Note: the PDK is modified. The flow below ran on IHP SG13G2 with a modified .lib file, in which the cells' delays, pin capacitances and power were randomly rescaled. The results are therefore not those of the original IHP SG13G2. The other PDK files (.lef, .gds, wire RC) are unchanged.

==> src/rtl/io_timer_periph.sv <==
// io_timer_periph: memory-mapped prescaled timer with compare/IRQ plus GPIO,
// decoded from a 32-byte window on the core data bus.
module io_timer_periph #(
  parameter logic [31:0] BASE_ADDR = 32'h0000_1000,
  parameter int unsigned GPIO_W    = 8
) (
  input  logic              CLK,
  input  logic              RESET_N,
  input  logic [31:0]       daddr,
  input  logic [31:0]       ddata_w,
  input  logic              MemWrite,
  input  logic              MemRead,
  output logic              io_hit,
  output logic [31:0]       io_rdata,
  output logic              irq,
  output logic [GPIO_W-1:0] gpio_out,
  input  logic [GPIO_W-1:0] gpio_in
);

  localparam int unsigned DW   = 32;
  localparam int unsigned PW   = 16;
  localparam int unsigned CW   = 3;
  localparam int unsigned OFFW = 3;

  localparam logic [OFFW-1:0] OFF_CTRL     = 3'd0;
  localparam logic [OFFW-1:0] OFF_PRESC    = 3'd1;
  localparam logic [OFFW-1:0] OFF_CMP      = 3'd2;
  localparam logic [OFFW-1:0] OFF_COUNT    = 3'd3;
  localparam logic [OFFW-1:0] OFF_STATUS   = 3'd4;
  localparam logic [OFFW-1:0] OFF_GPIO_OUT = 3'd5;
  localparam logic [OFFW-1:0] OFF_GPIO_IN  = 3'd6;

  // CTRL bit positions
  localparam int unsigned B_EN     = 0;
  localparam int unsigned B_RELOAD = 1;
  localparam int unsigned B_IRQ_EN = 2;

  logic [CW-1:0]     ctrl_q,     ctrl_d;
  logic [PW-1:0]     presc_q,    presc_d;
  logic [DW-1:0]     cmp_q,      cmp_d;
  logic [DW-1:0]     count_q,    count_d;
  logic              match_q,    match_d;
  logic [GPIO_W-1:0] gpio_out_q, gpio_out_d;
  logic [GPIO_W-1:0] sync1_q,    sync1_d;
  logic [GPIO_W-1:0] sync2_q,    sync2_d;
  logic [PW-1:0]     pcnt_q,     pcnt_d;
  logic              irq_q,      irq_d;

  logic [OFFW-1:0] offset;
  logic            wr_en;
  logic            wr_ctrl, wr_presc, wr_cmp, wr_count, wr_status, wr_gpio;
  logic            tick;
  logic            match_set;
  logic [DW-1:0]   rdata_sel;
  logic            unused_addr_bits;

  // Byte lane bits are don't-care: every access is a full word.
  assign unused_addr_bits = ^daddr[1:0];

  // Address decode and per-register write strobes.
  always_comb begin
    io_hit    = (daddr[31:5] == BASE_ADDR[31:5]);
    offset    = daddr[4:2];
    wr_en     = io_hit & MemWrite;
    wr_ctrl   = wr_en && (offset == OFF_CTRL);
    wr_presc  = wr_en && (offset == OFF_PRESC);
    wr_cmp    = wr_en && (offset == OFF_CMP);
    wr_count  = wr_en && (offset == OFF_COUNT);
    wr_status = wr_en && (offset == OFF_STATUS);
    wr_gpio   = wr_en && (offset == OFF_GPIO_OUT);
  end

  // Next-state: register writes, prescaler, counter/compare, MATCH and irq.
  always_comb begin
    ctrl_d     = ctrl_q;
    presc_d    = presc_q;
    cmp_d      = cmp_q;
    count_d    = count_q;
    match_d    = match_q;
    gpio_out_d = gpio_out_q;
    pcnt_d     = pcnt_q;
    match_set  = 1'b0;
    sync1_d    = gpio_in;
    sync2_d    = sync1_q;

    tick = ctrl_q[B_EN] && (pcnt_q == presc_q);

    if (wr_ctrl)  ctrl_d     = ddata_w[CW-1:0];
    if (wr_presc) presc_d    = ddata_w[PW-1:0];
    if (wr_cmp)   cmp_d      = ddata_w;
    if (wr_gpio)  gpio_out_d = ddata_w[GPIO_W-1:0];

    // Prescaler idles at zero while disabled; any CTRL/PRESC write restarts it.
    if (!ctrl_q[B_EN] || tick) begin
      pcnt_d = '0;
    end else begin
      pcnt_d = pcnt_q + PW'(1);
    end
    if (wr_ctrl || wr_presc) pcnt_d = '0;

    // Counter advances on tick; a compare hit optionally reloads to zero.
    if (tick) begin
      if (count_q == cmp_q) begin
        match_set = 1'b1;
        count_d   = ctrl_q[B_RELOAD] ? '0 : count_q + DW'(1);
      end else begin
        count_d   = count_q + DW'(1);
      end
    end
    // A CPU write to COUNT wins over the tick and suppresses that cycle's match.
    if (wr_count) begin
      count_d   = ddata_w;
      match_set = 1'b0;
    end

    // W1C clear loses to a same-cycle match.
    if (wr_status && ddata_w[0]) match_d = 1'b0;
    if (match_set)               match_d = 1'b1;

    irq_d = match_d & ctrl_d[B_IRQ_EN];
  end

  // State registers, all cleared asynchronously.
  always_ff @(posedge CLK or negedge RESET_N) begin
    if (!RESET_N) begin
      ctrl_q     <= '0;
      presc_q    <= '0;
      cmp_q      <= '0;
      count_q    <= '0;
      match_q    <= 1'b0;
      gpio_out_q <= '0;
      sync1_q    <= '0;
      sync2_q    <= '0;
      pcnt_q     <= '0;
      irq_q      <= 1'b0;
    end else begin
      ctrl_q     <= ctrl_d;
      presc_q    <= presc_d;
      cmp_q      <= cmp_d;
      count_q    <= count_d;
      match_q    <= match_d;
      gpio_out_q <= gpio_out_d;
      sync1_q    <= sync1_d;
      sync2_q    <= sync2_d;
      pcnt_q     <= pcnt_d;
      irq_q      <= irq_d;
    end
  end

  // Read mux; zero outside the window or when no read is strobed.
  always_comb begin
    rdata_sel = '0;
    case (offset)
      OFF_CTRL:     rdata_sel = DW'(ctrl_q);
      OFF_PRESC:    rdata_sel = DW'(presc_q);
      OFF_CMP:      rdata_sel = cmp_q;
      OFF_COUNT:    rdata_sel = count_q;
      OFF_STATUS:   rdata_sel = DW'(match_q);
      OFF_GPIO_OUT: rdata_sel = DW'(gpio_out_q);
      OFF_GPIO_IN:  rdata_sel = DW'(sync2_q);
      default:      rdata_sel = '0;
    endcase
    io_rdata = (io_hit && MemRead) ? rdata_sel : '0;
  end

  assign irq      = irq_q;
  assign gpio_out = gpio_out_q;

endmodule
==> config.mk <==
export PLATFORM = ihp-sg13g2
export DESIGN_NAME = io_timer_periph
export DESIGN_NICKNAME = d
export VERILOG_FILES = /design/src/rtl/io_timer_periph.sv
export SDC_FILE = /design/constraint.sdc
export NUM_CORES = 1
export LEC_CHECK = 0
export ABC_AREA = 0
export BUFFER_PORTS_ARGS = -buffer_cell sg13g2_buf_2
export CAP_MARGIN = 20
export CORE_MARGIN = 20
export CORE_UTILIZATION = 56
export CTS_CLUSTER_SIZE = 4
export DETAILED_ROUTE_END_ITERATION = 10
export LIB_FILES = /design/modified/sg13g2_stdcell_typ_1p20V_25C.lib
export PLACE_DENSITY = 0.89
export SLEW_MARGIN = 15
export SYNTH_ARGS = -nofsm -noshare
export SYNTH_HDL_FRONTEND = slang
export SYNTH_SLANG_ARGS = --single-unit
==> constraint.sdc <==
create_clock -name CLK -period 1.95 [get_ports CLK]
set_input_delay 0.0975 -clock CLK [delete_from_list [all_inputs] [get_ports CLK]]
set_output_delay 0.0975 -clock CLK [all_outputs]
set_load 0.005 [all_outputs]
==> ihp-sg13g2_excerpts/config.mk <==
# Excerpt of ihp-sg13g2/config.mk
# The design's config.mk overrides what is set with ?=.
export DONT_USE_CELLS += \
sg13g2_lgcp_1 \
sg13g2_sighold \
sg13g2_slgcp_1 \
sg13g2_dfrbp_2
export IO_PLACER_V ?= Metal2
export IO_PLACER_H ?= Metal3
export CORE_MARGIN ?= 17.5
export PLACE_DENSITY ?= 0.65
export MIN_ROUTING_LAYER    ?= Metal2
export MAX_ROUTING_LAYER    ?= Metal5
==> ihp-sg13g2_excerpts/tech.lef <==
# Excerpt of ihp-sg13g2/lef/sg13g2_tech.lef
LAYER Metal1
  TYPE ROUTING ;
  DIRECTION HORIZONTAL ;
  PITCH 0.42 ;
  WIDTH 0.16 ;
END Metal1
LAYER Metal2
  TYPE ROUTING ;
  DIRECTION VERTICAL ;
  PITCH 0.48 ;
  WIDTH 0.20 ;
END Metal2
LAYER Metal3
  TYPE ROUTING ;
  DIRECTION HORIZONTAL ;
  PITCH 0.42 ;
  WIDTH 0.20 ;
END Metal3
LAYER Metal4
  TYPE ROUTING ;
  DIRECTION VERTICAL ;
  PITCH 0.48 ;
  WIDTH 0.20 ;
END Metal4
LAYER Metal5
  TYPE ROUTING ;
  DIRECTION HORIZONTAL ;
  PITCH 0.42 ;
  WIDTH 0.20 ;
END Metal5
# Excerpt of ihp-sg13g2/lef/sg13g2_stdcell.lef
SITE CoreSite
  CLASS CORE ;
  SIZE 0.48 BY 3.78 ;
END CoreSite
==> ihp-sg13g2_excerpts/setRC.tcl <==
# Excerpt of ihp-sg13g2/setRC.tcl
# kohm/um and pF/um, for estimates until the routed wires are extracted.
set_layer_rc -layer Metal2 -resistance 2.53519E-03 -capacitance 1.69121E-04
set_layer_rc -layer Metal3 -resistance 1.54329E-03 -capacitance 1.82832E-04
set_layer_rc -layer Metal4 -resistance 6.31424E-04 -capacitance 1.66454E-04
set_layer_rc -layer Metal5 -resistance 6.84051E-04 -capacitance 8.57431E-05
set_wire_rc -signal -resistance 2.07259E-03 -capacitance 1.73072E-04
set_wire_rc -clock -resistance 2.48603E-03 -capacitance 1.44812E-04
==> ihp-sg13g2_excerpts/modified/cells.lib <==
/* Modified .lib (not the original IHP SG13G2 values) */
/* An excerpt, not the whole library; the values are the modified ones that the flow read. It holds,
   for a selection of cell families, the type with the most instances after synthesis (run 1). It
   also covers part of the worst setup path after layout (run 1). Some of that path's arcs have
   their delay table, with only the index points near the path's slews and loads. Where several
   tables fit an arc's edges, the slowest sets its delay; tables that set no delay on this path are
   left out. Further tables are examples, with their first few index points only. Everything else is
   left out. */
/* /design/modified/sg13g2_stdcell_typ_1p20V_25C.lib (modified) */
library (sg13g2_stdcell_typ_1p20V_25C) {
  delay_model : table_lookup;
  capacitive_load_unit (1,pf);
  leakage_power_unit : "1pW";
  time_unit : "1ns";
  voltage_unit : "1V";
  nom_voltage : 1.2;
  power_lut_template (POWER_7x7ds1) {
    variable_1 : input_transition_time;
    variable_2 : total_output_net_capacitance;
  }
  lu_table_template (TIMING_DELAY_7x7ds1) {
    variable_1 : input_net_transition;
    variable_2 : total_output_net_capacitance;
  }
  power_lut_template (passive_POWER_7x1ds1) {
    variable_1 : input_transition_time;
  }
  cell (sg13g2_a221oi_1) {
    area : 14.5152;
    pin (Y) {
      direction : "output";
      function : "!((A1*A2)+(B1*B2)+C1)";
      max_capacitance : 0.3;
      timing () {
        related_pin : "A2";
        timing_sense : negative_unate;
        timing_type : combinational;
        when : "(A1 * B1 * !B2 * !C1)";
        cell_rise (TIMING_DELAY_7x7ds1) {
          index_1 ("0.0186, 0.0966");
          index_2 ("0.001, 0.0234, 0.039");
          values ( \
            "0.0854071, 0.229161, 0.327966", \
            "0.107199, 0.251858, 0.350813" \
          );
        }
      }
    }
    pin (A1) {
      direction : "input";
      capacitance : 0.00284789;
      rise_capacitance : 0.0028236;
      fall_capacitance : 0.00287218;
    }
    pin (A2) {
      direction : "input";
      capacitance : 0.00288237;
      rise_capacitance : 0.00292873;
      fall_capacitance : 0.00283602;
    }
    pin (B1) {
      direction : "input";
      capacitance : 0.00280755;
      rise_capacitance : 0.00279956;
      fall_capacitance : 0.00281554;
    }
    pin (B2) {
      direction : "input";
      capacitance : 0.00289977;
      rise_capacitance : 0.00296184;
      fall_capacitance : 0.0028377;
    }
    pin (C1) {
      direction : "input";
      capacitance : 0.00274166;
      rise_capacitance : 0.00281604;
      fall_capacitance : 0.00266729;
    }
  }
  cell (sg13g2_a22oi_1) {
    area : 10.8486;
    cell_leakage_power : 169.415;
    pin (Y) {
      direction : "output";
      function : "!((A1*A2)+(B1*B2))";
      max_capacitance : 0.3;
    }
    pin (A1) {
      direction : "input";
      capacitance : 0.00297947;
      rise_capacitance : 0.00295735;
      fall_capacitance : 0.00300158;
    }
    pin (A2) {
      direction : "input";
      capacitance : 0.00297186;
      rise_capacitance : 0.00302118;
      fall_capacitance : 0.00292256;
    }
    pin (B1) {
      direction : "input";
      capacitance : 0.00291636;
      rise_capacitance : 0.00304805;
      fall_capacitance : 0.00278467;
    }
    pin (B2) {
      direction : "input";
      capacitance : 0.00289477;
      rise_capacitance : 0.00295564;
      fall_capacitance : 0.00283392;
    }
  }
  cell (sg13g2_and2_1) {
    area : 9.072;
    cell_leakage_power : 105.96;
    pin (X) {
      direction : "output";
      function : "(A*B)";
      max_capacitance : 0.3;
      timing () {
        related_pin : "A";
        timing_sense : positive_unate;
        timing_type : combinational;
        cell_rise (TIMING_DELAY_7x7ds1) {
          index_1 ("0.0186, 0.0966");
          index_2 ("0.001, 0.0234");
          values ( \
            "0.0722643, 0.147239", \
            "0.107351, 0.183387" \
          );
        }
      }
    }
    pin (A) {
      direction : "input";
      capacitance : 0.0022883;
      rise_capacitance : 0.00228993;
      fall_capacitance : 0.00228667;
    }
    pin (B) {
      direction : "input";
      capacitance : 0.00228251;
      rise_capacitance : 0.00233055;
      fall_capacitance : 0.00223447;
    }
  }
  cell (sg13g2_buf_1) {
    area : 7.2576;
    cell_leakage_power : 152.237;
    pin (X) {
      direction : "output";
      function : "A";
      max_capacitance : 0.3;
      timing () {
        related_pin : "A";
        timing_sense : positive_unate;
        timing_type : combinational;
        cell_rise (TIMING_DELAY_7x7ds1) {
          index_1 ("0.0186, 0.0966, 0.174");
          index_2 ("0.0234, 0.039, 0.0648, 0.108");
          values ( \
            "0.125693, 0.173191, 0.251593, 0.382556", \
            "0.162659, 0.210234, 0.288512, 0.419676", \
            "0.186149, 0.233634, 0.312044, 0.443033" \
          );
        }
      }
    }
    pin (A) {
      direction : "input";
      capacitance : 0.00226339;
      rise_capacitance : 0.00229273;
      fall_capacitance : 0.00223405;
    }
  }
  cell (sg13g2_dfrbpq_1) {
    area : 48.9888;
    cell_leakage_power : 439.044;
    pin (Q) {
      direction : "output";
      function : "IQ";
      max_capacitance : 0.3;
      timing () {
        related_pin : "CLK";
        timing_sense : non_unate;
        timing_type : rising_edge;
        cell_rise (TIMING_DELAY_7x7ds1) {
          index_1 ("0.0186, 0.0966, 0.174");
          index_2 ("0.0234, 0.039, 0.0648");
          values ( \
            "0.212694, 0.254277, 0.323272", \
            "0.249314, 0.291009, 0.35966", \
            "0.27384, 0.315524, 0.384165" \
          );
        }
      }
    }
    pin (CLK) {
      direction : "input";
      capacitance : 0.00326822;
      rise_capacitance : 0.00350383;
      fall_capacitance : 0.00299334;
      internal_power () {
        rise_power (passive_POWER_7x1ds1) {
          index_1 ("0.0186, 0.0966");
          values ( \
            "0.0102735, 0.00991427" \
          );
        }
      }
    }
    pin (D) {
      direction : "input";
      capacitance : 0.00167515;
      rise_capacitance : 0.00166325;
      fall_capacitance : 0.00168707;
    }
    pin (RESET_B) {
      direction : "input";
      capacitance : 0.00600226;
      rise_capacitance : 0.00601398;
      fall_capacitance : 0.00599249;
    }
    ff (IQ,IQN) {
      clear : "RESET_B'";
      clocked_on : "CLK";
      next_state : "D";
    }
  }
  cell (sg13g2_inv_1) {
    area : 5.4432;
    cell_leakage_power : 102.065;
    pin (Y) {
      direction : "output";
      function : "!(A)";
      max_capacitance : 0.3;
      timing () {
        related_pin : "A";
        timing_sense : negative_unate;
        timing_type : combinational;
        cell_rise (TIMING_DELAY_7x7ds1) {
          index_1 ("0.0186, 0.0966");
          index_2 ("0.001, 0.0234, 0.039");
          values ( \
            "0.0170687, 0.0704644, 0.106354", \
            "0.0330617, 0.105725, 0.143044" \
          );
        }
      }
    }
    pin (A) {
      direction : "input";
      capacitance : 0.00346961;
      rise_capacitance : 0.00353223;
      fall_capacitance : 0.00340701;
    }
  }
  cell (sg13g2_mux2_1) {
    area : 18.144;
    cell_leakage_power : 234.022;
    pin (X) {
      direction : "output";
      function : "(!S*A0)+(S*A1)";
      max_capacitance : 0.3;
      timing () {
        related_pin : "A0";
        timing_sense : positive_unate;
        timing_type : combinational;
        cell_rise (TIMING_DELAY_7x7ds1) {
          index_1 ("0.0186, 0.0966, 0.174");
          index_2 ("0.001, 0.0234, 0.039");
          values ( \
            "0.0567666, 0.107509, 0.139404", \
            "0.0822841, 0.133266, 0.16523", \
            "0.0996486, 0.151272, 0.183339" \
          );
        }
      }
    }
    pin (A0) {
      direction : "input";
      capacitance : 0.00333666;
      rise_capacitance : 0.00338761;
      fall_capacitance : 0.0032857;
    }
    pin (A1) {
      direction : "input";
      capacitance : 0.00346153;
      rise_capacitance : 0.00351228;
      fall_capacitance : 0.00341078;
    }
    pin (S) {
      direction : "input";
      capacitance : 0.00606037;
      rise_capacitance : 0.00611591;
      fall_capacitance : 0.00600484;
    }
  }
  cell (sg13g2_nand2_1) {
    area : 7.2576;
    cell_leakage_power : 92.62;
    pin (Y) {
      direction : "output";
      function : "!(A*B)";
      max_capacitance : 0.3;
    }
    pin (A) {
      direction : "input";
      capacitance : 0.0023376;
      rise_capacitance : 0.00237139;
      fall_capacitance : 0.00230382;
    }
    pin (B) {
      direction : "input";
      capacitance : 0.00241228;
      rise_capacitance : 0.00250778;
      fall_capacitance : 0.00231676;
    }
  }
  cell (sg13g2_nand4_1) {
    area : 10.8864;
    pin (Y) {
      direction : "output";
      function : "!(A*B*C*D)";
      max_capacitance : 0.3;
      timing () {
        related_pin : "C";
        timing_sense : negative_unate;
        timing_type : combinational;
        cell_fall (TIMING_DELAY_7x7ds1) {
          index_1 ("0.174, 0.3294");
          index_2 ("0.001, 0.0234, 0.039");
          values ( \
            "0.153454, 0.391462, 0.545985", \
            "0.186546, 0.449989, 0.609445" \
          );
        }
      }
    }
    pin (A) {
      direction : "input";
      capacitance : 0.00232553;
      rise_capacitance : 0.002351;
      fall_capacitance : 0.00230006;
    }
    pin (B) {
      direction : "input";
      capacitance : 0.00243838;
      rise_capacitance : 0.00251665;
      fall_capacitance : 0.00236009;
    }
    pin (C) {
      direction : "input";
      capacitance : 0.00245355;
      rise_capacitance : 0.00254212;
      fall_capacitance : 0.00236497;
    }
    pin (D) {
      direction : "input";
      capacitance : 0.00242947;
      rise_capacitance : 0.00252823;
      fall_capacitance : 0.00233071;
    }
  }
  cell (sg13g2_nor2_1) {
    area : 7.2576;
    cell_leakage_power : 115.264;
    pin (Y) {
      direction : "output";
      function : "!(A+B)";
      max_capacitance : 0.3;
    }
    pin (A) {
      direction : "input";
      capacitance : 0.00291905;
      rise_capacitance : 0.00289169;
      fall_capacitance : 0.00294641;
    }
    pin (B) {
      direction : "input";
      capacitance : 0.0028023;
      rise_capacitance : 0.00287306;
      fall_capacitance : 0.00273153;
    }
  }
  cell (sg13g2_nor4_1) {
    area : 10.8864;
    pin (Y) {
      direction : "output";
      function : "!(A+B+C+D)";
      max_capacitance : 0.3;
      timing () {
        related_pin : "A";
        timing_sense : negative_unate;
        timing_type : combinational;
        cell_rise (TIMING_DELAY_7x7ds1) {
          index_1 ("0.0186, 0.0966");
          index_2 ("0.001, 0.0234, 0.039");
          values ( \
            "0.123981, 0.409384, 0.605588", \
            "0.151042, 0.43728, 0.63398" \
          );
        }
      }
    }
    pin (A) {
      direction : "input";
      capacitance : 0.00286728;
      rise_capacitance : 0.0028343;
      fall_capacitance : 0.00290025;
    }
    pin (B) {
      direction : "input";
      capacitance : 0.00288288;
      rise_capacitance : 0.00287412;
      fall_capacitance : 0.00289164;
    }
    pin (C) {
      direction : "input";
      capacitance : 0.00285344;
      rise_capacitance : 0.00286672;
      fall_capacitance : 0.00284014;
    }
    pin (D) {
      direction : "input";
      capacitance : 0.00271929;
      rise_capacitance : 0.00280748;
      fall_capacitance : 0.0026311;
    }
  }
  cell (sg13g2_o21ai_1) {
    area : 9.072;
    cell_leakage_power : 94.98;
    pin (Y) {
      direction : "output";
      function : "!((A1+A2)*B1)";
      max_capacitance : 0.3;
      timing () {
        related_pin : "A1";
        timing_sense : negative_unate;
        timing_type : combinational;
        cell_fall (TIMING_DELAY_7x7ds1) {
          index_1 ("0.174, 0.3294");
          index_2 ("0.001, 0.0234");
          values ( \
            "0.0692122, 0.158849", \
            "0.0858319, 0.196003" \
          );
        }
      }
      internal_power () {
        related_pin : "B1";
        rise_power (POWER_7x7ds1) {
          index_1 ("0.0186, 0.0966, 0.174");
          index_2 ("0.001, 0.0234");
          values ( \
            "0.00141543, 0.00184466", \
            "0.00128725, 0.0016474", \
            "0.00141118, 0.0015265" \
          );
        }
      }
    }
    pin (A1) {
      direction : "input";
      capacitance : 0.00357384;
      rise_capacitance : 0.00367203;
      fall_capacitance : 0.00347566;
    }
    pin (A2) {
      direction : "input";
      capacitance : 0.00354104;
      rise_capacitance : 0.00373919;
      fall_capacitance : 0.00334288;
    }
    pin (B1) {
      direction : "input";
      capacitance : 0.00340221;
      rise_capacitance : 0.0034976;
      fall_capacitance : 0.00330682;
    }
  }
  cell (sg13g2_or2_1) {
    area : 9.072;
    cell_leakage_power : 160.853;
    pin (X) {
      direction : "output";
      function : "(A+B)";
      max_capacitance : 0.3;
      timing () {
        related_pin : "A";
        timing_sense : positive_unate;
        timing_type : combinational;
        cell_rise (TIMING_DELAY_7x7ds1) {
          index_1 ("0.0186, 0.0966");
          index_2 ("0.001, 0.0234");
          values ( \
            "0.052421, 0.113777", \
            "0.0869833, 0.148826" \
          );
        }
      }
    }
    pin (A) {
      direction : "input";
      capacitance : 0.00244406;
      rise_capacitance : 0.00243471;
      fall_capacitance : 0.00245341;
    }
    pin (B) {
      direction : "input";
      capacitance : 0.00227415;
      rise_capacitance : 0.00232547;
      fall_capacitance : 0.00222282;
    }
  }
  cell (sg13g2_xor2_1) {
    area : 14.5152;
    cell_leakage_power : 269.833;
    pin (X) {
      direction : "output";
      function : "(A^B)";
      max_capacitance : 0.3;
      timing () {
        related_pin : "A";
        timing_sense : non_unate;
        timing_type : combinational;
        cell_fall (TIMING_DELAY_7x7ds1) {
          index_1 ("0.0186, 0.0966, 0.174");
          index_2 ("0.001, 0.0234, 0.039");
          values ( \
            "0.0323037, 0.101437, 0.148224", \
            "0.0535123, 0.128744, 0.175837", \
            "0.0673996, 0.152328, 0.201345" \
          );
        }
      }
      internal_power () {
        related_pin : "B";
        rise_power (POWER_7x7ds1) {
          index_1 ("0.0186, 0.0966, 0.174");
          index_2 ("0.001, 0.0234");
          values ( \
            "0.00742155, 0.00698425", \
            "0.00669373, 0.00663575", \
            "0.00653117, 0.00655329" \
          );
        }
      }
    }
    pin (A) {
      direction : "input";
      capacitance : 0.0063198;
      rise_capacitance : 0.00639502;
      fall_capacitance : 0.00624457;
    }
    pin (B) {
      direction : "input";
      capacitance : 0.00564917;
      rise_capacitance : 0.00573845;
      fall_capacitance : 0.0055599;
    }
  }
}
(results with the modified .lib)
# == Word-level counts from Yosys, hierarchy flattened ==
# Cells that the tools add are included.
# classes
eq_ne,9
n_mux,14
n_bitwise,2
addsub,2
reduce_logical,14
# op_table
cell,count
$pmux W32 S7,1
$mux W32,5
$add A32 B1 Y32 const B,1
$eq A32 B32 Y1,1
$mux W16,2
$eq A27 B8 Y1 const B,1
$add A16 B1 Y16 const B,1
$eq A16 B16 Y1,1
$eq A3 B3 Y1 const B,3
$logic_and A1 B1 Y1,9
$eq A3 B2 Y1 const B,2
$mux W1,5
$eq A3 B1 Y1 const B,1
$logic_not A3 Y1,1
$mux W3,1
$and A1 B1 Y1,2
$logic_or A1 B1 Y1,2
$reduce_bool A2 Y1,1
$logic_not A1 Y1,1
# totals
regBits,125

# == Logic depth before layout (Yosys ltp) ==
# Gate-level depths: netlist (run 1).
# depth
depth_word,7
mapped_depth,11

# == Worst setup path after synthesis (run 1) ==
# Ideal clock, no wire load.
# synth_timing
path_type,register to register
start,reg pcnt_q[0]
end,reg pcnt_q[12]
required_ns,1.835
setup_slack_ns,0.526
setup_ns,0.115
synth_period_minus_slack_ns,1.424
stages_incl_launch_ff,9
t_arrival_ns,1.310
path_cell_list,dfrbpq_1 > buf_8 > nand4_1 > nor3_2 > nand3_1 > nor2_2 > nand4_1 > xnor2_1 > nor2_2
# synth_via
elab_chain_len,5
word_cells_on_any_way,6
cone_classes,1 x add/sub; 1 x eq/ne; 2 x mux; 2 x reduce/logical
# synth_lines
element,line,source
start: declaration,46,"logic [PW-1:0] pcnt_q, pcnt_d;"
start signal: assignment,145,pcnt_q <= pcnt_d;
"parallel branches: the longest is 3 deep, another holds $add A16 B1 Y16",n/a,
$mux W16 (*),94,if (!ctrl_q[B_EN] || tick) begin
$mux W16 (*),99,if (wr_ctrl || wr_presc) pcnt_d = '0;
via pcnt_d[12],46,
# Mark *: on every way through the listed nets, which the timed path passes.
# A chain may end at the register's enable or synchronous reset.

# == Worst setup path after layout (run 1) ==
# layout_timing
start,reg count_q[5]
end,reg count_q[10]
# layout_via
elab_chain_len,5
word_cells_on_any_way,6
cone_classes,1 x add/sub; 1 x eq/ne; 4 x mux
# layout_lines
element,line,source
start: declaration,41,"logic [DW-1:0] count_q, count_d;"
start signal: assignment,140,count_q <= count_d;
$add A32 B1 Y32,"105, 107",
$mux W32,105,count_d = ctrl_q[B_RELOAD] ? '0 : count_q + DW'(1);
$mux W32 (*),103,if (count_q == cmp_q) begin
$mux W32 (*),102,if (tick) begin
$mux W32 (*),111,if (wr_count) begin
# Every way passes the cells marked *; elsewhere a longest branch is shown, timed or not. The select of a mux whose other input is x is not followed.

# == Use of the excerpt's cells after synthesis (run 1) ==
# synth_cell_usage
cell,count,total_area_um2
dfrbpq_1,125,6123.6
o21ai_1,81,734.8
nor2_1,72,522.5
nand2_1,69,500.8
a22oi_1,59,640.1
xor2_1,47,682.2
buf_1,42,304.8
inv_1,41,223.2
mux2_1,32,580.6
nor4_1,20,217.7
and2_1,14,127.0
nand4_1,13,141.5
a221oi_1,11,159.7
or2_1,3,27.2
types not in the excerpt (20),172,1803.5
all cells,801,12789.3

# == Cell delays on the worst setup path of the routed design (run 1) ==
# Loads are pin plus wire capacitance. Wire resistance can move a delay away from a plain table lookup.
# layout_launch
path_type,register to register
launch_clock_arrival_ns,0.4013
# layout_path_arcs
cell,arc,edge_in_out,input_wire_delay_ns,in_slew_ns,fanout,output_load_pF,arc_delay_ns
dfrbpq_1,CLK->Q,rise->rise,0.0000,0.0262,6,0.0348,0.2463
xor2_1,A->X,rise->fall,0.0004,0.1406,1,0.0164,0.1168
nor4_1,A->Y,fall->rise,0.0004,0.0882,1,0.0090,0.2502
nand4_1,C->Y,rise->fall,0.0001,0.2177,2,0.0085,0.2449
nor3_1,C->Y,fall->rise,0.0001,0.1735,2,0.0077,0.1736
buf_2,A->X,rise->rise,0.0000,0.1654,7,0.0375,0.1883
buf_1,A->X,rise->rise,0.0002,0.0956,8,0.0485,0.2381
o21ai_1,A1->Y,rise->fall,0.0006,0.2205,1,0.0050,0.0911
a221oi_1,A2->Y,fall->rise,0.0000,0.0542,1,0.0050,0.1210
a21oi_1,B1->Y,rise->fall,0.0001,0.0947,1,0.0028,0.0358
# layout_path_end
t_arrival_ns,2.1092
required_ns,2.2420
setup_slack_ns,0.1328

(results with the modified .lib)
==> results.tsv, run 1 <==
stage	metric	value	unit
outcome	status	complete, but fails checks	
outcome	violations	max-fanout violations	
yosys	synth_area	12800	um2
worst_setup_path	cp-end-kind	flip-flop	
global_route	grt_overflow	0	
global_route	grt_pass1_wl	47900	um
floorplanning	dieArea	36500	um2
worst_setup_path	arrival	2.11	ns
floorplanning	pin_count	118	
drt	drt_pass1_iterations	5	
clock_network	htree_levels	5	
place	post-dp-hpwl	22500	um
final_layout	syn2layout_area_growth	25.9	%
timing	layout_min_cycle_time	1.82	ns
yosys	ys_types	34	
floorplanning	num_rows	39	
yosys	ys_seq_area_share	47.9	%
power	ir_worst_vdd	6260	uV
yosys	synth_area_per_cell	16.0	um2
global_route	grt_use_total	11.4	%
clock_network	cts_made_buffers	49	
clock_network	path_clk_slew	0.03	ns
timing	worst-slew-pin-transition	0.388	ns
floorplanning	n_tap_cell	0	
worst_setup_path	startpoint_type	flip-flop	
floorplanning	die_h	191	um
drt	viasPerCell	6.75	
worst_setup_path	critPathKind	flip-flop to flip-flop	
worst_hold_path	hold_path_depth	5	
timing	relSlewSlack	84.5	%
power	power_density	473	nW/um2
clock_network	cts.sinks	125	
final_layout	fill_cells	884	
final_layout	nets	1098	
timing	rsz0062_at_grt	no	
drt	drt_wl_total	31400	um
worst_setup_path	r2r_cells	9	
worst_setup_path	crit_fanout	8	
final_layout	multi_input_area	5790	um2
global_route	grt_max_degree	17	
worst_setup_path	required	2.24	ns
clock_network	post-cts-setup-buffers	0	
yosys	ys_warn_count	1	
clock_network	clkLatencyLatePin	0.40	ns
timing	fin_crit_sh	93.2	%
place	place.gp.congestion	0.519	
timing	holdWs	0.131	ns
clock_network	clockBufferDepth	3	
global_route	first_global_vias	6691	
worst_hold_path	worstHoldEndpoint	cmp_q[5]$_DFFE_PN0P_	
final_layout	num_antenna_cells	0	
drt	detail_route.wl_per_cell	30.6	um
final_layout	final_common_cell	buf_2	
drt	post-route-drc-count	0	
timing	fin_worst_skew	0.00671	ns
drt	initialDrtViolationCount	596	
floorplanning	core	22200	um2
timing	hold_viol	0	
yosys	syn_nets	877	
yosys	synthCells	801	
worst_hold_path	hold_class	input pin to flip-flop	
worst_hold_path	hp-start	daddr[4]	
run	max-cap-violations	0	
timing	drv_fanout	1	
worst_setup_path	r2r_slack	0.13	ns
drt	routed-via-count	6904	
drt	ant_nets	0	
timing	tns	0	ns
yosys	synth_seq_cells	125	
timing	slew_viol_final	0	
timing	setup_violations	0	
final_layout	ff_latch_area	6120	um2
global_route	antenna_found_initial	0	
power	p_leak	707	nW
final_layout	drive_above_1_share	18.6	%
power	p_total	7.61	mW
timing	clock.fmax	0.550	GHz
place	port_buffers	115	
floorplanning	initial_utilization	57.6	%
floorplanning	dieWidth	191	um
clock_network	cts_tree	done	
worst_setup_path	r2r-end	count_q[10]$_DFFE_PN0P_	
worst_setup_path	timing.rr.start	count_q[5]$_DFFE_PN0P_	
final_layout	final_cell_mix	buf_2 (129), dfrbpq_1 (125), o21ai_1 (81), buf_1 (73), nor2_1 (72)	
clock_network	cts_root_buf	buf_8	
-- power by group --
group | internal, mW | total (mW) | switching, mW
Sequential | 3.18 | 3.18 | 0.00280
Combinational | 0.144 | 0.270 | 0.125
Clock | 3.12 | 4.16 | 1.05
-- per-layer routing --
layer,GRT usage (%),wire length (um)
Metal2,30.9,16600
Metal3,16.1,12600
Metal4,0.581,2130
Metal5,0,62
-- logic make-up (layout without fill, tap and decap cells) --
kind of cell / count (synthesis) / after routing / synth area share [%]
flip-flops: 125 / 125 / 47.9
buffers and inverters: 118 / 340 / 6.88
AO/OA/AOI/OAI: 192 / 192 / 14.9
AND/OR/NAND/NOR: 271 / 271 / 18.6
XOR/XNOR: 63 / 63 / 7.15
multiplexers: 32 / 32 / 4.54
-- worst max-delay path, stage by stage (launching register included) --
cell and delay (ns):
dfrbpq_1 0.25, xor2_1 0.12, nor4_1 0.25, nand4_1 0.24, nor3_1 0.17, buf_2 0.19
buf_1 0.24, o21ai_1 0.09, a221oi_1 0.12, a21oi_1 0.04
-- metrics by stage --
step,setup slack [ns],std cells,util [%],instance area [um2]
5_1_grt,0.0185,1023,72.5,16100
2_1_floorplan,0.526,801,-,12800
6_report,0.133,1023,72.5,16100
3_3_place_gp,0.230,929,62.5,13900
3_5_place_dp,0.207,929,62.5,13900
4_1_cts,0.166,1023,72.5,16100
-- sequential cells by signal, summed over array words and instances (netlist names) --
| signal | cells |
|---|---|
| cmp_q | 32 |
| count_q | 32 |
| ctrl_q | 3 |
| gpio_out | 8 |
| irq | 1 |
| match_q | 1 |
| pcnt_q | 16 |
| presc_q | 16 |
| sync1_q | 8 |
| sync2_q | 8 |
-- area by class of cell --
| class | instances | share of cell area [%] |
|---|---|---|
| clock buffers | 49 | 9.34 |
| repair buffers | 247 | 15.2 |
| multi-input cells | 558 | 35.9 |
| clock inverters | 3 | 0.101 |
| flip-flops and latches | 125 | 38.0 |
| inverters | 41 | 1.39 |
-- synth_stat cells --
cell / number / area [um2]
nor3_2: 3 / 49.0
or2_1: 3 / 27.2
nand2_2: 1 / 10.9
buf_2: 32 / 290
nand4_1: 13 / 142
nor3_1: 17 / 154
a21oi_1: 40 / 363
buf_4: 1 / 14.5
a221oi_1: 11 / 160
buf_8: 2 / 47.2
mux2_1: 32 / 581
nor2b_2: 1 / 12.7
or3_1: 1 / 12.7
xnor2_1: 16 / 232
nor2_1: 72 / 523
o21ai_1: 81 / 735
a22oi_1: 59 / 640
and2_1: 14 / 127
nor2b_1: 21 / 191
dfrbpq_1: 125 / 6120
inv_1: 41 / 223
buf_1: 42 / 305
or4_1: 1 / 14.5
a21o_1: 1 / 12.7
and3_1: 8 / 102
nand2_1: 69 / 501
nor4_1: 20 / 218
nand3_1: 14 / 127
nand3b_1: 2 / 25.4
nor4_2: 1 / 21.8
nor2_2: 3 / 32.7
xor2_1: 47 / 682
and4_1: 5 / 72.6
nand2b_1: 2 / 18.1
-- timing repair --
item,CTS,global route
hold buffers,42,0
setup endpoints to repair,0,4
resized for setup,0,1
hold endpoints to repair,102,0
-- worst max-delay path by stage --
stage,from,endpoint,slack (ns),cells past startpoint
floorplan,pcnt_q[0]$_DFF_PN0_,pcnt_q[12]$_DFF_PN0_,0.53,8
global placement,count_q[5]$_DFFE_PN0P_,count_q[25]$_DFFE_PN0P_,0.23,9
detailed placement,daddr[5],io_rdata[31],0.21,9
CTS,daddr[5],io_rdata[31],0.17,9
global route,count_q[5]$_DFFE_PN0P_,count_q[8]$_DFFE_PN0P_,0.02,9
finish,count_q[5]$_DFFE_PN0P_,count_q[10]$_DFFE_PN0P_,0.13,9
No activity file was read; power rests on OpenSTA's default activity.
==> run 2: changes to the inputs <==
ABC_AREA = 1   (was 0)
(results with the modified .lib)
==> results.tsv, run 2 <==
stage	metric	value	unit
drt	drt_wl_total	40000	um
worst_setup_path	arrival	2.48	ns
timing	rsz0062_at_grt	yes	
drt	routed-via-count	8316	
timing	setup_ws	-0.241	ns
worst_setup_path	timing.rr.start	count_q[4]$_DFFE_PN0P_	
yosys	synth_area	12600	um2
global_route	grt_max_degree	17	
drt	top_layer	Metal5	
floorplanning	dieWidth	190	um
yosys	ys_seq_area_share	48.5	%
timing	slew_viol_final	0	
clock_network	clkLatencyLatePin	0.41	ns
final_layout	final_cell_mix	buf_2 (130), inv_1 (126), dfrbpq_1 (121), buf_1 (96), nor2_1 (78)	
timing	drv_fanout	1	
yosys	ys_types	33	
global_route	grt_use_total	13.3	%
drt	ant_nets	0	
clock_network	htree_levels	5	
yosys	synth-simple-area-share	20.5	%
worst_setup_path	required	2.24	ns
power	p_leak	678	nW
timing	layout_min_cycle_time	2.19	ns
timing	hold_viol	0	
run	max-cap-violations	0	
global_route	first_global_vias	7538	
clock_network	cts_root_buf	buf_8	
timing	fin_worst_skew	0.00998	ns
yosys	synthTopCellsByArea	dfrbpq_1 (49%), a22oi_1 (6.5%), inv_1 (5.5%)	
clock_network	clockBufferDepth	3	
global_route	antenna_found_initial	0	
worst_setup_path	r2r-end	count_q[26]$_DFFE_PN0P_	
drt	post-route-drc-count	0	
floorplanning	num_rows	39	
yosys	synth_mux_area_share	5.03	%
yosys	synth_xor_area_share	3.80	%
worst_setup_path	r2r_cells	14	
worst_setup_path	crit_buf_inv	3	
timing	worst-slew-pin-transition	0.782	ns
yosys	synth_comb_area_leader	simple AND/OR/NAND/NOR gates	
worst_setup_path	startpoint_type	flip-flop	
outcome	violations	max-fanout violations, negative setup slack	
outcome	status	complete, but fails checks	
clock_network	cts_made_buffers	49	
place	dp.cells	993	
final_layout	num_antenna_cells	0	
yosys	synth_area_per_cell	15.2	um2
final_layout	fill_cells	787	
worst_setup_path	crit_top_cell	nand3_1	
yosys	yosysTopAreaCell	dfrbpq_1	
worst_setup_path	critPathKind	flip-flop to flip-flop	
worst_setup_path	slowest_stage	dfrbpq_1	
clock_network	path_clk_slew	0.03	ns
place	pre_cts_ws	-0.00104	ns
yosys	synth_most_common_cell	inv_1	
worst_hold_path	hold_class	input pin to flip-flop	
final_layout	final_common_cell	buf_2	
final_layout	top_regs	cmp_q x32, count_q x32	
floorplanning	dieArea	36200	um2
drt	drt_pass1_iterations	5	
yosys	ys_warn_count	1	
power	ir_worst_vdd	6940	uV
worst_hold_path	hold_path_depth	4	
worst_setup_path	cpPeakStageDelay	0.26	ns
worst_hold_path	hp-start	daddr[2]	
final_layout	final_cells	1116	
worst_setup_path	cp-end-kind	flip-flop	
final_layout	drive_above_1_share	21.2	%
yosys	syn_nets	908	
yosys	ys.flop_type	dfrbpq_1	
drt	viasPerCell	7.45	
timing	relSlewSlack	68.8	%
yosys	synth_commonest_cells	inv_1 (127), dfrbpq_1 (125), nand2_1 (80)	
floorplanning	n_tap_cell	0	
floorplanning	initial_utilization	57.2	%
place	post-dp-hpwl	23300	um
global_route	grt_overflow	0	
drt	wl_metal4	6940	um
floorplanning	die_h	190	um
floorplanning	pin_count	118	
worst_setup_path	crit_fanout	5	
place	place.gp.congestion	0.585	
final_layout	syn2layout_area_growth	31.0	%
place	port_buffers	115	
yosys	synthDominantCellAreaShare	48.5	%
yosys	synth_compound_area_share	14.1	%
timing	holdWs	0.0844	ns
timing	clock.fmax	0.456	GHz
final_layout	utilization	74.9	%
final_layout	ff_latch_area	6130	um2
final_layout	multi_input_area	5580	um2
worst_setup_path	worstPathCellList	nor2b_1, nand3_1, buf_2, nor3_2, nand3_1, nor3_2, nand3_1, buf_2, nor2_2, nand2_2, nor2_2, buf_1, o21ai_1, nand2_2	
yosys	synth_seq_cells	125	
final_layout	nets	1191	
clock_network	cts_tree	done	
drt	initialDrtViolationCount	1085	
timing	fin_crit_sh	112	%
floorplanning	core	22100	um2
timing	setup_violations	17	
drt	metal3_length	15600	um
worst_setup_path	r2r_slack	-0.24	ns
worst_hold_path	worstHoldEndpoint	match_q$_DFF_PN0_	
yosys	synthCells	832	
clock_network	cts.sinks	125	
drt	detail_route.wl_per_cell	35.8	um
power	power_density	460	nW/um2
worst_setup_path	cp_top_family	simple AND/OR/NAND/NOR gates	
drt	metal2_length	17100	um
global_route	grt_pass1_wl	54900	um
-- run 2: worst max path at each step --
stage                           startpoint                       to  slack (ns)  cells past startpoint
floorplan           count_q[0]$_DFFE_PN0P_  count_q[26]$_DFFE_PN0P_        0.12                     15
global placement                 daddr[31]  count_q[11]$_DFFE_PN0P_         0.1                     13
detailed placement     pcnt_q[0]$_DFF_PN0_     pcnt_q[15]$_DFF_PN0_      -0.001                     16
CTS                 count_q[2]$_DFFE_PN0P_  count_q[26]$_DFFE_PN0P_       0.008                     14
global route        count_q[0]$_DFFE_PN0P_  count_q[26]$_DFFE_PN0P_       -0.34                     15
finish              count_q[4]$_DFFE_PN0P_  count_q[26]$_DFFE_PN0P_       -0.24                     14
-- run 2: repair_timing --
item,in CTS,in global routing
gates resized for setup,3,26
setup buffers,2,29
hold buffers,40,0
hold endpoints to repair,99,0
endpoints found under the setup margin,3,27
pin swaps,0,21
-- run 2: power by group --
group / switching, mW / internal [mW]
combinational: 0.126 / 0.129
sequential: 0.00360 / 3.15
clock: 1.08 / 3.12
total: 1.21 / 6.39
-- run 2: cell type report --
class	instances	area share (%)
clock inverters	3	0.0987
flip-flops and latches	125	37.1
clock buffers	49	9.09
multi-input cells	542	33.8
repair buffers	270	15.8
inverters	127	4.22
-- run 2: logic make-up after synthesis --
| kind of cell | count (synthesis) |
|---|---|
| buf+inv | 165 |
| compound gates | 177 |
| simple gates | 297 |
| xor+xnor | 33 |
| flops | 125 |
| mux | 35 |
-- run 2: worst register-to-register path, stage by stage (launching register included) --
cell,delay [ns]
dfrbpq_1,0.26
nor2b_1,0.22
nand3_1,0.15
buf_2,0.13
nor3_2,0.15
nand3_1,0.16
nor3_2,0.17
nand3_1,0.14
buf_2,0.15
nor2_2,0.10
nand2_2,0.12
nor2_2,0.11
buf_1,0.11
o21ai_1,0.06
nand2_2,0.04
-- run 2: metrics by stage --
step	setup TNS [ns]	cell area, um2	power, mW
after global placement	0	14000	3.35
after detailed placement	-0.00104	14000	3.36
final	-2.90	16500	7.61
after floorplan	0	12600	3.21
after global routing	-4.72	16500	7.72
after CTS	0	16200	7.54
-- run 2: layer usage --
layer | vias to the layer above | global-route usage [%]
Metal1 | 3486 | -
Metal2 | 3850 | 33.6
Metal3 | 933 | 19.0
Metal4 | 47 | 2.68
Metal5 | - | 0.0193
==> run 3: changes to the inputs <==
SETUP_SLACK_MARGIN = 0.5   (was not set)
(results with the modified .lib)
==> results.tsv, run 3 (synthesized netlist as in run 2, its figures left out) <==
stage	metric	value	unit
clock_network	path_clk_slew	0.03	ns
place	place.gp.congestion	0.585	
global_route	first_global_vias	8279	
outcome	violations	max-fanout violations, negative setup slack	
timing	fin_crit_sh	116	%
clock_network	cts_tree	done	
worst_hold_path	hold_class	input pin to flip-flop	
worst_setup_path	critPathLaunch	count_q[1]$_DFFE_PN0P_	
clock_network	cts.sinks	125	
timing	setup_violations	28	
drt	post-route-drc-count	0	
clock_network	clkLatencyLatePin	0.43	ns
worst_setup_path	startpoint_type	flip-flop	
drt	drt_wl_total	52600	um
power	p_total	7.79	mW
floorplanning	dieArea	36200	um2
timing	drv_fanout	1	
clock_network	cts_made_buffers	49	
clock_network	clockBufferDepth	3	
timing	relSlewSlack	84.4	%
power	p_leak	574	nW
drt	metal3_length	19600	um
final_layout	final_common_cell	buf_2	
global_route	grt_pass1_wl	64200	um
timing	fin_worst_skew	0.0283	ns
drt	routed-via-count	9688	
place	port_buffers	115	
drt	initialDrtViolationCount	1731	
drt	top_layer	Metal5	
final_layout	final_cell_mix	buf_2 (170), buf_1 (146), inv_1 (114), dfrbpq_1 (103), a22oi_1 (76)	
drt	viasPerCell	7.87	
worst_setup_path	r2r_cells	19	
run	max-cap-violations	0	
drt	wl_metal4	12800	um
clock_network	htree_levels	5	
worst_setup_path	r2r-end	count_q[15]$_DFFE_PN0P_	
final_layout	num_antenna_cells	0	
timing	setup_ws	-0.313	ns
worst_setup_path	arrival	2.57	ns
final_layout	ff_latch_area	6160	um2
worst_setup_path	crit_path_end	count_q[15]$_DFFE_PN0P_	
power	power_density	424	nW/um2
floorplanning	dieWidth	190	um
global_route	antenna_found_initial	0	
drt	ant_nets	0	
outcome	status	complete, but fails checks	
worst_setup_path	crit_fanout	3	
place	dpl_cell_area	14100	um2
place	post-dp-hpwl	23400	um
final_layout	fin_area	18400	um2
drt	drt_pass1_iterations	6	
timing	rsz0062_at_grt	yes	
worst_setup_path	critPathKind	flip-flop to flip-flop	
timing	clock.fmax	0.442	GHz
drt	detail_route.wl_per_cell	42.7	um
global_route	grt_use_total	15.9	%
worst_setup_path	required	2.25	ns
final_layout	drive_above_1_share	33.0	%
floorplanning	pin_count	118	
timing	hold_viol	0	
final_layout	nets	1304	
global_route	grt_overflow	0	
final_layout	syn2layout_area_growth	45.5	%
worst_setup_path	timing.rr.start	count_q[1]$_DFFE_PN0P_	
floorplanning	die_h	190	um
timing	layout_min_cycle_time	2.26	ns
clock_network	cts_root_buf	buf_8	
timing	slew_viol_final	0	
global_route	grt_max_degree	17	
worst_setup_path	cp-end-kind	flip-flop	
worst_setup_path	r2r_slack	-0.31	ns
floorplanning	num_rows	39	
final_layout	fill_cells	620	
final_layout	multi_input_area	5980	um2
place	pre_cts_ws	0.0367	ns
drt	metal2_length	19500	um
final_layout	top_regs	cmp_q x32, count_q x32	
floorplanning	core	22100	um2
power	ir_worst_vdd	13700	uV
timing	worst-slew-pin-transition	0.392	ns
final_layout	utilization	83.2	%
floorplanning	initial_utilization	57.2	%
floorplanning	n_tap_cell	0	
[run 3: cell types whose count changed in the layout (fill, tap and decap cells not counted), moves of 21 or more]
cell    change
nor3_1     -21
buf_2      +40
nor2_1     -23
buf_1      +50
nor2_2     +23
nor3_2     +21
[run 3: worst min-delay path by stage]
stage,start,to,slack [ns],cells past startpoint
after global placement,sync1_q[0]$_DFF_PN0_,sync2_q[0]$_DFF_PN0_,0.18,0
final,MemWrite,ctrl_q[2]$_DFF_PN0_,0.12,5
after CTS,daddr[3],match_q$_DFF_PN0_,0.04,4
after detailed placement,sync1_q[0]$_DFF_PN0_,sync2_q[0]$_DFF_PN0_,0.18,0
after global routing,RESET_N,cmp_q[6]$_DFFE_PN0P_,0.11,2
after floorplan,gpio_in[0],sync1_q[0]$_DFF_PN0_,0.13,0
[run 3: cell type report]
cell class | instances | area share (%)
multi-input cells | 542 | 32.6
clock buffers | 51 | 8.27
clock inverters | 3 | 0.0889
inverters | 127 | 3.98
repair buffers | 383 | 21.6
flip-flops and latches | 125 | 33.5
[run 3: repair_timing]
action	CTS	global route
hold endpoints to repair	100	0
hold buffers	40	0
endpoints found under the setup margin	72	113
setup buffers	84	58
pin swaps	44	56
gates resized for setup	78	136
[run 3: metrics by stage]
stage	setup TNS (ns)	hold WS, ns	cells
CTS	0	0.0401	1173
finish	-4.40	0.117	1231
global placement	0	0.177	994
floorplan	0	0.128	832
global route	-5.79	0.110	1231
detailed placement	0	0.177	995
[run 3: routing by layer]
metal   global-route usage (%)  vias up
Metal5                       0        -
Metal4                    5.58      133
Metal3                    21.7     1472
Metal2                    38.9     4357
Metal1                       -     3726
[run 3: power by group]
| part | total (mW) | internal (mW) | switching [mW] |
|---|---|---|---|
| registers | 3.15 | 3.15 | 0.00413 |
| logic | 0.274 | 0.131 | 0.143 |
| clock network | 4.36 | 3.14 | 1.22 |
| total | 7.79 | 6.42 | 1.37 |
[run 3: critical path, stage by stage (launching register included)]
cell and delay, ns:
dfrbpq_1 0.20, nand2_2 0.09, nor3_2 0.11, nand3_1 0.16
buf_2 0.14, nor3_2 0.14, nand2_2 0.12, nor2_2 0.11
nand2_2 0.11, nor3_2 0.14, buf_1 0.12, buf_1 0.08
buf_1 0.10, buf_1 0.09, buf_1 0.08, buf_1 0.08
buf_1 0.09, inv_1 0.05, a21oi_2 0.07, o21ai_1 0.07
